## src/rtl/pipe_stage_reg.sv

```systemverilog
// pipe_stage_reg -- valid/ready pipeline register between memory and writeback.
//
// Holds {data, alu, ctrl, instr} entries. Entries are accepted on in_valid &
// in_ready and presented downstream until out_valid & out_ready.
//
// Build option: define PIPE_STAGE_REG_SKID_EN to add a one-entry skid register
// behind the main register. In that build in_ready is registered ("skid empty")
// and two entries can be held. Without the macro only the main register exists
// and in_ready = !out_valid | out_ready (combinational).
//
// Ports:
//   clk, reset (async, active-low), flush (sync kill of all held entries)
//   in_valid/in_ready, in_data, in_alu, in_ctrl, in_instr   -- upstream side
//   out_valid/out_ready, out_data, out_alu, out_ctrl, out_instr -- downstream side
// out_ctrl is forced to zero while out_valid=0 so bubbles never write the RF;
// the other payload outputs keep their last values.
module pipe_stage_reg #(
  parameter int unsigned DATA_W  = 128,
  parameter int unsigned CTRL_W  = 23,
  parameter int unsigned INSTR_W = 32
) (
  input  logic               clk,
  input  logic               reset,
  input  logic               flush,
  input  logic               in_valid,
  output logic               in_ready,
  input  logic [0:DATA_W-1]  in_data,
  input  logic [0:DATA_W-1]  in_alu,
  input  logic [0:CTRL_W-1]  in_ctrl,
  input  logic [0:INSTR_W-1] in_instr,
  output logic               out_valid,
  input  logic               out_ready,
  output logic [0:DATA_W-1]  out_data,
  output logic [0:DATA_W-1]  out_alu,
  output logic [0:CTRL_W-1]  out_ctrl,
  output logic [0:INSTR_W-1] out_instr
);

  logic               main_v_q,     main_v_d;
  logic [0:DATA_W-1]  main_data_q,  main_data_d;
  logic [0:DATA_W-1]  main_alu_q,   main_alu_d;
  logic [0:CTRL_W-1]  main_ctrl_q,  main_ctrl_d;
  logic [0:INSTR_W-1] main_instr_q, main_instr_d;

  logic accept;
  logic xfer;

  assign accept = in_valid & in_ready;
  assign xfer   = main_v_q & out_ready;

`ifdef PIPE_STAGE_REG_SKID_EN

  logic               skid_v_q,     skid_v_d;
  logic [0:DATA_W-1]  skid_data_q,  skid_data_d;
  logic [0:DATA_W-1]  skid_alu_q,   skid_alu_d;
  logic [0:CTRL_W-1]  skid_ctrl_q,  skid_ctrl_d;
  logic [0:INSTR_W-1] skid_instr_q, skid_instr_d;
  logic               rdy_q,        rdy_d;

  // Gated with reset so in_ready reads 0 throughout reset; the flop itself
  // comes out of reset at 1 so the first post-reset cycle can accept.
  assign in_ready = rdy_q & reset;

  always_comb begin
    main_v_d     = main_v_q;
    main_data_d  = main_data_q;
    main_alu_d   = main_alu_q;
    main_ctrl_d  = main_ctrl_q;
    main_instr_d = main_instr_q;
    skid_v_d     = skid_v_q;
    skid_data_d  = skid_data_q;
    skid_alu_d   = skid_alu_q;
    skid_ctrl_d  = skid_ctrl_q;
    skid_instr_d = skid_instr_q;
    if (flush) begin
      main_v_d = 1'b0;
      skid_v_d = 1'b0;
    end else if (!main_v_q || xfer) begin
      // Main slot is free this edge: the older skid entry goes first to keep
      // order. A full skid implies in_ready=0, so no accept can collide here.
      if (skid_v_q) begin
        main_v_d     = 1'b1;
        main_data_d  = skid_data_q;
        main_alu_d   = skid_alu_q;
        main_ctrl_d  = skid_ctrl_q;
        main_instr_d = skid_instr_q;
        skid_v_d     = 1'b0;
      end else if (accept) begin
        main_v_d     = 1'b1;
        main_data_d  = in_data;
        main_alu_d   = in_alu;
        main_ctrl_d  = in_ctrl;
        main_instr_d = in_instr;
      end else begin
        main_v_d = 1'b0;
      end
    end else if (accept) begin
      // Main is stalled: park the new entry in the skid slot.
      skid_v_d     = 1'b1;
      skid_data_d  = in_data;
      skid_alu_d   = in_alu;
      skid_ctrl_d  = in_ctrl;
      skid_instr_d = in_instr;
    end
    rdy_d = ~skid_v_d;
  end

  always_ff @(posedge clk or negedge reset) begin
    if (!reset) begin
      skid_v_q     <= 1'b0;
      skid_data_q  <= '0;
      skid_alu_q   <= '0;
      skid_ctrl_q  <= '0;
      skid_instr_q <= '0;
      rdy_q        <= 1'b1;
    end else begin
      skid_v_q     <= skid_v_d;
      skid_data_q  <= skid_data_d;
      skid_alu_q   <= skid_alu_d;
      skid_ctrl_q  <= skid_ctrl_d;
      skid_instr_q <= skid_instr_d;
      rdy_q        <= rdy_d;
    end
  end

`else

  assign in_ready = reset & (~main_v_q | out_ready);

  always_comb begin
    main_v_d     = main_v_q;
    main_data_d  = main_data_q;
    main_alu_d   = main_alu_q;
    main_ctrl_d  = main_ctrl_q;
    main_instr_d = main_instr_q;
    if (flush) begin
      main_v_d = 1'b0;
    end else if (accept) begin
      main_v_d     = 1'b1;
      main_data_d  = in_data;
      main_alu_d   = in_alu;
      main_ctrl_d  = in_ctrl;
      main_instr_d = in_instr;
    end else if (xfer) begin
      main_v_d = 1'b0;
    end
  end

`endif

  always_ff @(posedge clk or negedge reset) begin
    if (!reset) begin
      main_v_q     <= 1'b0;
      main_data_q  <= '0;
      main_alu_q   <= '0;
      main_ctrl_q  <= '0;
      main_instr_q <= '0;
    end else begin
      main_v_q     <= main_v_d;
      main_data_q  <= main_data_d;
      main_alu_q   <= main_alu_d;
      main_ctrl_q  <= main_ctrl_d;
      main_instr_q <= main_instr_d;
    end
  end

  assign out_valid = main_v_q;
  assign out_data  = main_data_q;
  assign out_alu   = main_alu_q;
  assign out_instr = main_instr_q;
  assign out_ctrl  = main_v_q ? main_ctrl_q : '0;

endmodule
```

## config.mk

```make
export PLATFORM = ihp-sg13g2
export DESIGN_NAME = pipe_stage_reg
export DESIGN_NICKNAME = d
export VERILOG_FILES = /design/src/rtl/pipe_stage_reg.sv
export SDC_FILE = /design/constraint.sdc
export NUM_CORES = 1
export LEC_CHECK = 0
export ABC_AREA = 1
export BUFFER_PORTS_ARGS = -buffer_cell sg13g2_buf_2
export CAP_MARGIN = 20
export CORE_ASPECT_RATIO = 2
export CORE_MARGIN = 25
export CORE_UTILIZATION = 44
export DETAILED_ROUTE_END_ITERATION = 8
export PLACE_DENSITY = 0.87
export SLEW_MARGIN = 20
export SYNTH_ARGS = -nofsm -noshare
export SYNTH_HDL_FRONTEND = slang
export SYNTH_SLANG_ARGS = --single-unit
```

## constraint.sdc

```tcl
create_clock -name clk -period 0.9 [get_ports clk]
set_clock_uncertainty 0.15 [all_clocks]
set_input_delay 0.18 -clock clk [delete_from_list [all_inputs] [get_ports clk]]
set_output_delay 0.18 -clock clk [all_outputs]
set_load 0.05 [all_outputs]
```

==> impl_summary.md <==
Global route
The via count of the first global-routing pass was 17.11k. Global routing used 17.67% of the available tracks across all layers. The maximum number of pins on one net before global-route repair is 9. After global routing the overflow that remains totals 0. The number of antenna violations at the first check in global routing is 2. The wire length of the first global-routing pass is 159,700 um.

Power
For this design the static power due to leakage is 1077 nW. The power after layout is 55.44 mW. The internal cell power is 38.39 mW.

The sequential cell fraction of total power is 43.7%. In this run the power spent charging and discharging nets is 17.05 mW. The maximum vdd ir drop is 23.78 mV.

The clock group share of total power is 24.0%. The power per unit of standard cell area is 1033 mW/mm2. The share of total power in combinational logic is 32.3%.

Of the total power, the share spent switching nets is 30.76%.

Floorplan
The die covers 0.08328 mm2. Measured along the x axis, the die boundary spans 216.9 um. The overall die height is 383.9 um. For this configuration, the core starts out at a cell density of 44.90%. The number of well taps is 0. The count of boundary I/O pins is 629. In this run the core area contains 87 standard-cell rows. The core area is 0.05462 mm2.

Detailed routing
Before antenna repair, the detailed router went through 5 iterations. The number of vias per cell after detailed routing is 7.761. The routed layout has 22.34k vias. Summed over all layers, the routed wires come to 179,200 um. The starting DRC count in detailed routing is 3,688. The post-detailed-route count of antenna-violating nets is 0.

The average wire per standard cell is 62.26 um. In the routed design, unresolved DRC markers number 0.

Critical path
The critical path contains buffers and inverters numbering 4 combined. For this design, the slowest cell found on the critical path is nand3_1. The critical path data required time is 0.89 ns. Walking the worst path, the cells encountered are a21oi_2, buf_8, buf_16, buf_16, buf_16, nand3_1, nand2_2. The setup path with the least slack is of type reg2reg. The maximum single-stage delay on the critical path is 0.25 ns. The critical path's top delay family is buffers and inverters. The cell type with the highest occurrence count on the critical path is buf_16. STA puts the critical path data arrival time at 1.39 ns. The category of the worst setup path launch point is a register.

The worst setup path is captured at a register. The maximum net fanout on the critical path is 8.

Finish
The final non-filler cell area is 0.05365 mm2. The fraction of final layout cells with drive strength greater than 1 is 62.17%. The number of standard cells in the final layout excluding fillers is 2,879. The area growth from synthesis to final layout is 118.8%.

The number of nets in the layout is 3,193.

Clocking
The later pin in the worst-skew pair is clocked with a latency of 0.27 ns. TritonCTS built the clock tree. The clock drives 312 sinks.

The number of buffers added by the clock tree synthesis step is 48. The number of buffers between clock root and the deepest sink is 3. The maximum level of the CTS H-tree is 3. After clock tree synthesis, the clock-pin slew on the worst setup and hold paths is 0.03 ns. In this run the clock root is driven by a buf_16.

STA
The setup total negative slack is -137.51 ns. The number of hold violations in the final report is 0. The tightest hold path in the finished design has a slack of 0.1489 ns. The number of failing setup endpoints in the final timing report is 676.

The slew of the pin with the lowest slew margin is 0.3319 ns. The worst slew margin relative to its limit is 86.76%. The post-layout minimum cycle time is 1.410 ns. Setup repair after global routing could not meet its margin everywhere.

The max-slew violation total from the final report is 0. The number of max-fanout violations in the final report is 0. The maximum frequency from static timing analysis is 709.5 MHz.

The final setup slack of the worst path is -0.5095 ns. The share of the cycle needed by the critical path after routing is 156.6%.

Job
The number of max-cap violations is 0.

Synthesis
The area share of the largest cell type after synthesis is 62.32%. The register area share after synthesis is 62.32%. The synthesized netlist occupies a cell area of 0.02453 mm2. The post-synthesis average cell area is 17.43 um2. The number of warnings issued by yosys is 1. The most area-hungry cell type in the Yosys netlist is dfrbpq_1. The cell count after synthesis is 1,407. In the synthesized netlist the dominant register cell turns out to be dfrbpq_1. The synthesized netlist net count is 1,723.

After synthesis the netlist holds a flip-flop and latch count of 312. By instance count, the leading cell after synthesis is nand2_1. Counting instances in the post-synthesis netlist gives the leading cell types as nand2_1, dfrbpq_1, nand3_1, buf_2, buf_8. The synthesized netlist contains 14 unique library cells. After synthesis, the cell types taking the most area are dfrbpq_1, nand2_1, nand3_1.

Run status
The checks that failed: negative setup slack. The flow ran to the end, but the final reports show violations.

Placement
The number of placed instances, taps included is 2,208. Summed over all nets, the half-perimeter wirelength after detailed placement is 65,130 um. The final weighted congestion of routability-driven global placement is 0.6881. After detailed placement, the total cell area comes to 0.03253 mm2. The count of buffers added on input and output ports is 628.

Worst hold path
In this run the worst hold path is classified as reg2reg.
[power groups by stage]
stage | Combinational, mW | Clock, mW | Sequential (mW)
after floorplan | 1.66 | 0 | 25.9
after global placement | 8.63 | 0 | 22.5
after detailed placement | 8.84 | 0 | 22.6
after CTS | 10.8 | 12.1 | 22.6
after global routing | 18.1 | 13.4 | 24.2
final | 17.9 | 13.3 | 24.2
[cells by family (layout without fill, tap and decap cells)]
kind of cell / after synthesis / after routing / synth area share, %
AND/OR/NAND/NOR: 959 / 959 / 30.72
flip-flops: 312 / 312 / 62.32
buffers and inverters: 134 / 1603 / 6.865
AO/OA/AOI/OAI: 2 / 2 / 0.09618
other: 0 / 3 / 0
[cell usage in the layout, fill, tap and decap left out]
cell           count
nand2_2          544
buf_8            394
buf_2            358
buf_1            330
nand3_1          312
dlygate4sd3_1    312
dfrbpq_2         283
buf_16           174
nand2_1          102
dfrbpq_1          29
inv_4             20
buf_4              9
inv_2              4
antennanp          3
inv_1              2
a21oi_2            1
nor2_2             1
o21ai_1            1
[sequential cells by signal (all words and copies together), names as in the netlist]
| register | count |
|---|---|
| out_alu | 128 |
| out_data | 128 |
| out_instr | 32 |
| main_ctrl_q | 23 |
| out_valid | 1 |
[layer usage]
| layer | routed length (um) | share of wire, % | global-route usage (%) | up-vias |
|---|---|---|---|---|
| Metal5 | 1406 | 0.78 | 0.07051 | - |
| Metal4 | 41340 | 23 | 3.722 | 296 |
| Metal3 | 64680 | 36 | 24.96 | 3386 |
| Metal2 | 71820 | 40 | 44.40 | 10945 |
| Metal1 | - | - | - | 7717 |
[final cells by class]
class	count	area, um2
Multi-Input combinational cell	961	9527
Inverter	26	257.6
Antenna cell	3	16.33
Fill cell	355	963.4
Clock buffer	49	2223
Timing Repair Buffer	1528	25830
Sequential cell	312	15800
[metrics by stage]
step                utilization [%]  setup WS (ns)
finish                        98.24        -0.5095
global placement              59.48        -0.3682
global route                  98.23        -0.5355
CTS                           80.18        -0.3465
floorplan                         -        -0.2005
detailed placement            59.56        -0.6467
[final timing paths]
check	startpoint	end	slack, ns	cells past startpoint
max	out_valid$_DFFE_PN0P_	out_alu[35]$_DFFE_PN0P_	-0.51	7
min	out_data[98]$_DFFE_PN0P_	out_data[98]$_DFFE_PN0P_	0.15	2
max reg2reg	out_valid$_DFFE_PN0P_	out_alu[35]$_DFFE_PN0P_	-0.51	7
min reg2reg	out_data[98]$_DFFE_PN0P_	out_data[98]$_DFFE_PN0P_	0.15	2
max in group asynchronous	reset	out_data[113]$_DFFE_PN0P_	-0.14	5
min in group asynchronous	reset	out_data[71]$_DFFE_PN0P_	0.19	2
[worst min-delay path: stages (launching register included)]
cell and delay [ns]:
dfrbpq_2 0.19, nand2_2 0.04, nand2_2 0.03
[what timing repair did]
item	4_1_cts	5_1_grt
setup endpoints to repair	654	707
pin swaps	141	103
hold buffers	312	0
resized for setup	373	1452
hold endpoints to repair	312	0
setup buffers	35	290
Power figures use the tool's default switching activity.
